$ cat src/rtl/lsu_mem_initiator_if.sv
// Bus bundle for the load/store initiator: CPU request/response channels
// plus the data-memory port. "master" is the CPU/memory side, "slave" is
// the initiator itself.
interface lsu_mem_initiator_if;
  logic        req_valid;
  logic        req_ready;
  logic        req_store;
  logic [1:0]  req_size;
  logic        req_signed;
  logic [31:0] req_addr;
  logic [31:0] req_wdata;

  logic        resp_valid;
  logic        resp_ready;
  logic [31:0] resp_rdata;
  logic        resp_err;

  logic [31:0] mem_addr;
  logic [31:0] mem_wdata;
  logic        mem_write;
  logic        mem_read;
  logic [31:0] mem_rdata;

  modport master (
    output req_valid, req_store, req_size, req_signed, req_addr, req_wdata,
    output resp_ready, mem_rdata,
    input  req_ready, resp_valid, resp_rdata, resp_err,
    input  mem_addr, mem_wdata, mem_write, mem_read
  );

  modport slave (
    input  req_valid, req_store, req_size, req_signed, req_addr, req_wdata,
    input  resp_ready, mem_rdata,
    output req_ready, resp_valid, resp_rdata, resp_err,
    output mem_addr, mem_wdata, mem_write, mem_read
  );
endinterface

$ cat src/rtl/lsu_mem_initiator.sv
// Load/store initiator: takes one byte/half/word access per handshake,
// drives the data-memory port (read-modify-write for sub-word stores) and
// returns lane-extracted, sign/zero-extended load data.
// Optional: define LSU_MISALIGN_TRAP_EN to fault misaligned half/word
// accesses instead of silently aligning them.
module lsu_mem_initiator #(
  parameter int unsigned MEM_SIZE = 8
) (
  input  logic                clk,
  input  logic                rst_n,
  lsu_mem_initiator_if.slave  bus
);

  typedef enum logic [2:0] {S_IDLE, S_LD, S_ST, S_RMW_RD, S_RMW_WR, S_RESP} state_e;

  state_e      state_q, state_d;
  logic [1:0]  size_q, size_d;
  logic        signed_q, signed_d;
  logic [1:0]  lane_q, lane_d;
  logic [15:0] wdata_q, wdata_d;
  logic        mem_read_q, mem_read_d;
  logic        mem_write_q, mem_write_d;
  logic [31:0] mem_addr_q, mem_addr_d;
  logic [31:0] mem_wdata_q, mem_wdata_d;
  logic        resp_valid_q, resp_valid_d;
  logic        resp_err_q, resp_err_d;
  logic [31:0] resp_rdata_q, resp_rdata_d;

  logic out_of_range;
  logic misaligned;
  logic req_err;

  // Pick the addressed lane out of a memory word and extend it to 32 bits.
  function automatic logic [31:0] load_extract(input logic [31:0] word, input logic [1:0] size,
                                               input logic sgn, input logic [1:0] lane);
    logic [7:0]  b;
    logic [15:0] h;
    case (lane)
      2'd0:    b = word[7:0];
      2'd1:    b = word[15:8];
      2'd2:    b = word[23:16];
      default: b = word[31:24];
    endcase
    h = lane[1] ? word[31:16] : word[15:0];
    case (size)
      2'b00:   return sgn ? {{24{b[7]}}, b} : {24'h0, b};
      2'b01:   return sgn ? {{16{h[15]}}, h} : {16'h0, h};
      default: return word;
    endcase
  endfunction

  // Replace the addressed byte or half of the old word with new store data.
  function automatic logic [31:0] store_merge(input logic [31:0] old, input logic is_half,
                                              input logic [1:0] lane, input logic [15:0] wd);
    logic [31:0] w;
    w = old;
    if (is_half) begin
      if (lane[1]) w[31:16] = wd;
      else         w[15:0]  = wd;
    end else begin
      case (lane)
        2'd0:    w[7:0]   = wd[7:0];
        2'd1:    w[15:8]  = wd[7:0];
        2'd2:    w[23:16] = wd[7:0];
        default: w[31:24] = wd[7:0];
      endcase
    end
    return w;
  endfunction

  assign out_of_range = (bus.req_addr >= 32'(MEM_SIZE));
  assign req_err      = out_of_range | misaligned;

`ifdef LSU_MISALIGN_TRAP_EN
  // Halves must sit on even addresses, words on multiples of four.
  always_comb begin
    misaligned = 1'b0;
    case (bus.req_size)
      2'b00:   misaligned = 1'b0;
      2'b01:   misaligned = bus.req_addr[0];
      default: misaligned = |bus.req_addr[1:0];
    endcase
  end
`else
  // Without the trap, low address bits that do not select a lane are ignored.
  always_comb begin
    misaligned = 1'b0;
  end
`endif

  // Next-state and next-output logic; every output is produced one edge ahead.
  always_comb begin
    state_d      = state_q;
    size_d       = size_q;
    signed_d     = signed_q;
    lane_d       = lane_q;
    wdata_d      = wdata_q;
    mem_read_d   = 1'b0;
    mem_write_d  = 1'b0;
    mem_addr_d   = 32'h0;
    mem_wdata_d  = 32'h0;
    resp_valid_d = resp_valid_q;
    resp_err_d   = resp_err_q;
    resp_rdata_d = resp_rdata_q;

    case (state_q)
      S_IDLE: begin
        if (bus.req_valid) begin
          size_d   = bus.req_size;
          signed_d = bus.req_signed;
          lane_d   = bus.req_addr[1:0];
          wdata_d  = bus.req_wdata[15:0];
          if (req_err) begin
            state_d      = S_RESP;
            resp_valid_d = 1'b1;
            resp_err_d   = 1'b1;
            resp_rdata_d = 32'h0;
          end else begin
            mem_addr_d = {bus.req_addr[31:2], 2'b00};
            if (!bus.req_store) begin
              state_d    = S_LD;
              mem_read_d = 1'b1;
            end else if (bus.req_size[1]) begin
              state_d     = S_ST;
              mem_write_d = 1'b1;
              mem_wdata_d = bus.req_wdata;
            end else begin
              state_d    = S_RMW_RD;
              mem_read_d = 1'b1;
            end
          end
        end
      end
      S_LD: begin
        state_d      = S_RESP;
        resp_valid_d = 1'b1;
        resp_err_d   = 1'b0;
        resp_rdata_d = load_extract(bus.mem_rdata, size_q, signed_q, lane_q);
      end
      S_ST, S_RMW_WR: begin
        state_d      = S_RESP;
        resp_valid_d = 1'b1;
        resp_err_d   = 1'b0;
        resp_rdata_d = 32'h0;
      end
      S_RMW_RD: begin
        state_d     = S_RMW_WR;
        mem_write_d = 1'b1;
        mem_addr_d  = mem_addr_q;
        mem_wdata_d = store_merge(bus.mem_rdata, size_q[0], lane_q, wdata_q);
      end
      S_RESP: begin
        if (bus.resp_ready) begin
          state_d      = S_IDLE;
          resp_valid_d = 1'b0;
          resp_err_d   = 1'b0;
          resp_rdata_d = 32'h0;
        end
      end
      default: state_d = S_IDLE;
    endcase
  end

  // State and output registers; reset drops strobes and discards any access.
  always_ff @(posedge clk or negedge rst_n) begin
    if (!rst_n) begin
      state_q      <= S_IDLE;
      size_q       <= 2'b00;
      signed_q     <= 1'b0;
      lane_q       <= 2'b00;
      wdata_q      <= 16'h0;
      mem_read_q   <= 1'b0;
      mem_write_q  <= 1'b0;
      mem_addr_q   <= 32'h0;
      mem_wdata_q  <= 32'h0;
      resp_valid_q <= 1'b0;
      resp_err_q   <= 1'b0;
      resp_rdata_q <= 32'h0;
    end else begin
      state_q      <= state_d;
      size_q       <= size_d;
      signed_q     <= signed_d;
      lane_q       <= lane_d;
      wdata_q      <= wdata_d;
      mem_read_q   <= mem_read_d;
      mem_write_q  <= mem_write_d;
      mem_addr_q   <= mem_addr_d;
      mem_wdata_q  <= mem_wdata_d;
      resp_valid_q <= resp_valid_d;
      resp_err_q   <= resp_err_d;
      resp_rdata_q <= resp_rdata_d;
    end
  end

  assign bus.req_ready  = (state_q == S_IDLE);
  assign bus.resp_valid = resp_valid_q;
  assign bus.resp_err   = resp_err_q;
  assign bus.resp_rdata = resp_rdata_q;
  assign bus.mem_read   = mem_read_q;
  assign bus.mem_write  = mem_write_q;
  assign bus.mem_addr   = mem_addr_q;
  assign bus.mem_wdata  = mem_wdata_q;

endmodule

$ cat src/flat_wrapper.sv
// flat-port wrapper written by rule: the top's interface ports become plain ports
module lsu_mem_initiator_flat 
#(
  parameter int unsigned MEM_SIZE = 8
)
  (clk, rst_n, bus_req_valid, bus_req_store, bus_req_size, bus_req_signed, bus_req_addr, bus_req_wdata, bus_resp_ready, bus_mem_rdata, bus_req_ready, bus_resp_valid, bus_resp_rdata, bus_resp_err, bus_mem_addr, bus_mem_wdata, bus_mem_write, bus_mem_read);
  lsu_mem_initiator_if bus_i ();
  input  logic clk;
  input  logic rst_n;
  input wire logic [$bits(bus_i.req_valid)-1:0] bus_req_valid;
  input wire logic [$bits(bus_i.req_store)-1:0] bus_req_store;
  input wire logic [$bits(bus_i.req_size)-1:0] bus_req_size;
  input wire logic [$bits(bus_i.req_signed)-1:0] bus_req_signed;
  input wire logic [$bits(bus_i.req_addr)-1:0] bus_req_addr;
  input wire logic [$bits(bus_i.req_wdata)-1:0] bus_req_wdata;
  input wire logic [$bits(bus_i.resp_ready)-1:0] bus_resp_ready;
  input wire logic [$bits(bus_i.mem_rdata)-1:0] bus_mem_rdata;
  output wire logic [$bits(bus_i.req_ready)-1:0] bus_req_ready;
  output wire logic [$bits(bus_i.resp_valid)-1:0] bus_resp_valid;
  output wire logic [$bits(bus_i.resp_rdata)-1:0] bus_resp_rdata;
  output wire logic [$bits(bus_i.resp_err)-1:0] bus_resp_err;
  output wire logic [$bits(bus_i.mem_addr)-1:0] bus_mem_addr;
  output wire logic [$bits(bus_i.mem_wdata)-1:0] bus_mem_wdata;
  output wire logic [$bits(bus_i.mem_write)-1:0] bus_mem_write;
  output wire logic [$bits(bus_i.mem_read)-1:0] bus_mem_read;
  assign bus_i.req_valid = bus_req_valid;
  assign bus_i.req_store = bus_req_store;
  assign bus_i.req_size = bus_req_size;
  assign bus_i.req_signed = bus_req_signed;
  assign bus_i.req_addr = bus_req_addr;
  assign bus_i.req_wdata = bus_req_wdata;
  assign bus_i.resp_ready = bus_resp_ready;
  assign bus_i.mem_rdata = bus_mem_rdata;
  assign bus_req_ready = bus_i.req_ready;
  assign bus_resp_valid = bus_i.resp_valid;
  assign bus_resp_rdata = bus_i.resp_rdata;
  assign bus_resp_err = bus_i.resp_err;
  assign bus_mem_addr = bus_i.mem_addr;
  assign bus_mem_wdata = bus_i.mem_wdata;
  assign bus_mem_write = bus_i.mem_write;
  assign bus_mem_read = bus_i.mem_read;
  lsu_mem_initiator #(.MEM_SIZE(MEM_SIZE)) u_core (.clk(clk), .rst_n(rst_n), .bus(bus_i));
endmodule
$ cat config.mk
export PLATFORM = ihp-sg13g2
export DESIGN_NAME = lsu_mem_initiator_flat
export DESIGN_NICKNAME = d
export VERILOG_FILES = /design/src/rtl/lsu_mem_initiator_if.sv /design/src/rtl/lsu_mem_initiator.sv /design/src/flat_wrapper.sv
export SDC_FILE = /design/constraint.sdc
export NUM_CORES = 1
export LEC_CHECK = 0
export BUFFER_PORTS_ARGS = -buffer_cell sg13g2_buf_2
export CAP_MARGIN = 0
export CELL_PAD_IN_SITES_DETAIL_PLACEMENT = 1
export CELL_PAD_IN_SITES_GLOBAL_PLACEMENT = 2
export CORE_UTILIZATION = 28
export DETAILED_ROUTE_END_ITERATION = 10
export PLACE_DENSITY_LB_ADDON = 0.1
export SYNTH_ARGS = -nofsm -noshare
export SYNTH_HDL_FRONTEND = slang
export SYNTH_SLANG_ARGS = --single-unit
$ cat constraint.sdc
create_clock -name clk -period 1.28 [get_ports clk]
set_input_delay 0.256 -clock clk [delete_from_list [all_inputs] [get_ports clk]]
set_output_delay 0.256 -clock clk [all_outputs]
set_load 0.01 [all_outputs]
Word-level counts from Yosys, hierarchy flattened --
Index checks and enable logic that the tools add are counted.
Storage, ports and cells: bits in registers 124, bits in latches 0, RAM bits 0, memory bits (read-only) 0, input port bits 104, output and inout port bits 101, logic and storage cells 81, memories kept 0
Operators by class: $add $sub $neg 0, $mul 0, divide/modulo/power cells 0, magnitude comparators 1, eq/ne operators 11, shift operators 0, mux-type cells 45, bitwise logic cells 0, reductions and logical operators 12
Operators by type and width (number):
- 2-to-1 mux 32 bit | 12
- one-hot mux 32 bit (2 select lines) | 3
- one-hot mux 32 bit (4 select lines) | 1
- 2-to-1 mux 16 bit | 3
- greater-or-equal comparator 32 x 4 -> 1 bit, second input constant | 1
- 2-to-1 mux 8 bit | 4
- one-hot mux 8 bit (3 select lines) | 1
- 2-to-1 mux 1 bit | 13
- 2-to-1 mux 3 bit | 4
- one-hot mux 3 bit (4 select lines) | 1
- AND reduction 4 bit | 2
- equality test 3 x 2 -> 1 bit, second input constant | 2
- equality test 3 bit, second input constant | 2
- one-hot mux 1 bit (3 select lines) | 2
- OR reduction 3 bit | 2
- equality test 2 x 1 -> 1 bit, second input constant | 2
- zero test 2 bit | 2
- inequality test 2 bit, second input constant | 2
- AND reduction 2 bit | 2
- nonzero test 4 bit | 1
- equality test 3 x 1 -> 1 bit, second input constant | 1
- zero test 3 bit | 1
- nonzero test 3 bit | 1
- equality test 2 bit, second input constant | 1
- 3 further kinds | 3

Longest topological paths before layout --
word-level depth 5, mapped depth 9, depth with buffers taken out 7

Worst setup path before layout --
Ideal clock, no wire load.
path kind input to register, start point input bus_req_addr[7], end point register u_core.mem_wdata_q[0], in the netlist u_core.bus.mem_wdata[0], setup time 0.116 ns, arrival 1.175 ns, data required time 1.164 ns, path slack -0.011 ns, stages on the path 6, path buffers 1, cell sequence nor4_2 and4_2 nand2_2 nor3_2 buf_8 a21o_1
On the way: word-level cells in the longest chain between the ends 4
Ends and longest elaborated chain:
- from (decl) | line flat_wrapper.sv:14 | input wire logic [$bits(bus_i.req_addr)-1:0] bus_req_addr;
- greater-or-equal comparator 32 x 4 -> 1 bit | line lsu_mem_initiator.sv:71 | assign out_of_range = (bus.req_addr >= 32'(MEM_SIZE));
- 2-to-1 mux 32 bit | line lsu_mem_initiator.sv:113 | if (req_err) begin
- 2-to-1 mux 32 bit | line lsu_mem_initiator.sv:108 | if (bus.req_valid) begin
- one-hot mux 32 bit (2 select lines) | line lsu_mem_initiator.sv:106 | case (state_q)
- net u_core.mem_wdata_d[0] | line lsu_mem_initiator.sv:24 | logic [31:0] mem_wdata_q, mem_wdata_d;
- to (signal assigned) | line lsu_mem_initiator.sv:188 | mem_wdata_q <= mem_wdata_d;
- to (decl) | line lsu_mem_initiator.sv:24
The timed path passes the listed nets, and every way through them passes these cells. A chain may end at the register's enable or synchronous reset.

Worst setup path after layout --
start point register u_core.state_q[0], end point register u_core.mem_wdata_q[30], in the netlist u_core.bus.mem_wdata[30]
On the way: word-level cells in the longest chain between the ends 2, elaborated cells between the ends (all ways) 3, those cells by class 1 x eq/ne; 1 x mux; 1 x reduce/logical
Ends and longest elaborated chain:
- from (decl) | line lsu_mem_initiator.sv:16 | state_e state_q, state_d;
- from (signal assigned) | line lsu_mem_initiator.sv:180 | state_q <= state_d;
- equality test 3 x 2 -> 1 bit / zero test 3 bit (equally long branches) | line lsu_mem_initiator.sv:106
- one-hot mux 32 bit (2 select lines) * | line lsu_mem_initiator.sv:106
- net u_core.mem_wdata_d[30] | line lsu_mem_initiator.sv:24
The timed path passes the listed nets; every way through them passes the cells marked *.

==> reports/metrics.csv <==
metric;value;unit
core_area;0.0323;mm2
cap_violations;0;
start_util;28.8;%
crit_required;1470;ps
n_fill_cell;2307;
status;complete, but fails checks;
port_buffers;173;
ys.flop_type;dfrbpq_1;
violations;fanout limit;
avgSynthCellArea;16.6;um2
fin_worst_skew;2.91;ps
grt_pass1_vias;5398;
drv_fanout;1;
final_cells;798;
drive_gt1_share;30.5;%
start_kind;flip-flop;
overflow;0;
setup_viol;0;
synth_area;0.00930;mm2
antenna_found_initial;0;
irDropWorstVdd;11.0;mV
synthMostInstantiatedCell;dfrbpq_1;
tightest_slew;241;ps
cts_buffer_depth;2;
drc;0;
wl_per_cell;36.4;um
grt_usage;8.17;%
numCtsBuffers;17;
totalNegativeSetupSlack;0;ps
hp-class;in2reg;
root_buffer;buf_8;
synth_cell_types;30;
leakage;1270;nW
boundaryPins;205;
area_growth;31.0;%
hold_viol;0;
vias_per_cell;5.99;
final_nets;901;
grt_start_max_net_pins;17;
min_period_over_period;93.1;%
clock-sinks;93;
critical_path_class;reg2reg;
gp_congestion;0.556;
whs_path_depth;2;
final_max_slew_viol_count;0;
rsz0062_at_grt;no;
cp_max_fo;7;
power_density;945;mW/mm2
synth_top_cell_by_area;dfrbpq_1;
timing.fmax;839;MHz
slew_headroom;90.4;%
clk_pin_slew_worst_paths;30;ps
synth_top_area_share;49.0;%
hpwl;24500;um
die_x;217;um
ant_nets;0;
netlist_top_cells_area;dfrbpq_1 49%, a21o_1 10%, a21oi_1 6.5%, mux2_1 5.1%, buf_1 4.7%;
htreeDepth;4;
fp.dieArea;0.0472;mm2
ys_seq_area_share;49.0;%
grt_pass1_wl;42000;um
synth_seq_cells;93;
routed_wl;29000;um
ys_top_cells_by_count;93 x dfrbpq_1, 73 x a21o_1, 67 x a21oi_1, 60 x buf_1, 60 x nand2_1;
die_h;217;um
netlist_instances;561;
ys_warn_count;1;
dp.cells;776;
critPathArrivalTime;1380;ps
cts_tree;done;
taps;0;
period_minus_slack;1190;ps
clock_latency;300;ps
num_vias;4779;
ff2ff_path_depth;7;
critPathCaptureType;flip-flop;
dr.pass1.iters;5;
hold_buffers;0;
placementRows;47;
n_antenna_cell;0;
drt_iter0_drc;211;
[flip-flops by register name, summed over array words and instances (netlist names)]
name                   count
u_core.bus.mem_addr        1
u_core.bus.mem_write       1
u_core.bus.resp_err        1
u_core.state_q             3
u_core.signed_q            1
u_core.bus.resp_valid      1
u_core.bus.mem_wdata      32
u_core.size_q              2
u_core.lane_q              2
u_core.wdata_q            16
u_core.bus.mem_read        1
u_core.bus.resp_rdata     32
[final cells by class]
type | instances | area, um2 | share of cell area (%)
sequential | 93 | 4560 | 37.4
multi-input combinational | 373 | 3990 | 32.8
timing repair buffer | 263 | 2530 | 20.8
clock buffer | 17 | 749 | 6.15
tie | 31 | 225 | 1.85
inverter | 18 | 111 | 0.909
clock inverter | 3 | 16.3 | 0.134
[logic make-up (layout without fill, tap and decap cells)]
group | count (synthesis) | count (layout) | share of synthesized area [%]
AOI/OAI and AO/OA | 200 | 200 | 23.0
other | 1 | 31 | 0.0781
DFF | 93 | 93 | 49.0
and+or+nand+nor | 147 | 147 | 14.7
muxes | 26 | 26 | 5.08
buffers and inverters | 94 | 301 | 8.14
[worst max-delay path: stages (launching register included)]
cell	delay, ps
dfrbpq_1	220
nand2b_2	190
inv_8	50
nand2_2	90
nor3_2	150
buf_8	120
buf_1	130
a21o_1	130
[cells in the final DEF (no fill, tap or decap), drive strengths merged]
cell    instances
buf           280
dfrbpq         93
a21o           73
a21oi          67
nand2          62
o21ai          44
tielo          31
mux2           26
nand2b         26
inv            21
nand3          19
a221oi          8
a22oi           8
nor2            8
or3             7
nor4            6
nor2b           5
and3            4
or2             3
and4            2
and2            2
nor3            2
nand3b          1
[layer usage]
metal / share of wire (%) / global-route usage, % / vias up / wire length [um]
Metal2: 51 / 19.5 / 2286 / 14800
Metal5: 0.038 / 0 / - / 11
Metal1: - / - / 2434 / -
Metal4: 1.8 / 0.130 / 2 / 508
Metal3: 47 / 13.7 / 57 / 13700
[through the flow]
step | util [%] | hold slack, ps | total power, mW | area (um2) | setup slack [ps]
after floorplan | - | 287 | 7.29 | 9510 | -2.43
after global placement | 35.1 | 273 | 8.66 | 11300 | -118
after detailed placement | 35.1 | 281 | 8.73 | 11400 | -147
after CTS | 37.5 | 105 | 11.6 | 12100 | 26.1
after global routing | 37.7 | 104 | 12.1 | 12200 | 0.00278
final | 37.7 | 122 | 11.5 | 12200 | 87.7
[where the power goes]
group          switching (mW)  total (mW)  internal, mW
clock network           0.910        2.79          1.88
registers               0.364        5.30          4.94
logic                    1.88        3.41          1.53
total                    3.16        11.5          8.35
[path summary, 6_finish.rpt]
kind | startpoint | endpoint | slack [ps]
setup / recovery | u_core.state_q[0]$_DFFE_PN0P_ | u_core.bus.mem_wdata[30]$_DFF_PN0_ | 90
hold / removal | bus_req_store | u_core.state_q[1]$_DFFE_PN0P_ | 120
setup reg to reg | u_core.state_q[0]$_DFFE_PN0P_ | u_core.bus.mem_wdata[30]$_DFF_PN0_ | 90
hold reg to reg | u_core.bus.resp_err$_DFFE_PN0P_ | u_core.bus.resp_err$_DFFE_PN0P_ | 290
max in group asynchronous | rst_n | u_core.wdata_q[3]$_DFFE_PN0P_ | 340
min in group asynchronous | rst_n | u_core.bus.resp_err$_DFFE_PN0P_ | 260
[timing repair]
action,4_1_cts,5_1_grt
endpoints found under the hold margin,0,0
setup buffers,0,2
setup endpoints to repair,0,49
gates resized for setup,0,9
No activity file was read; power rests on OpenSTA's default activity.
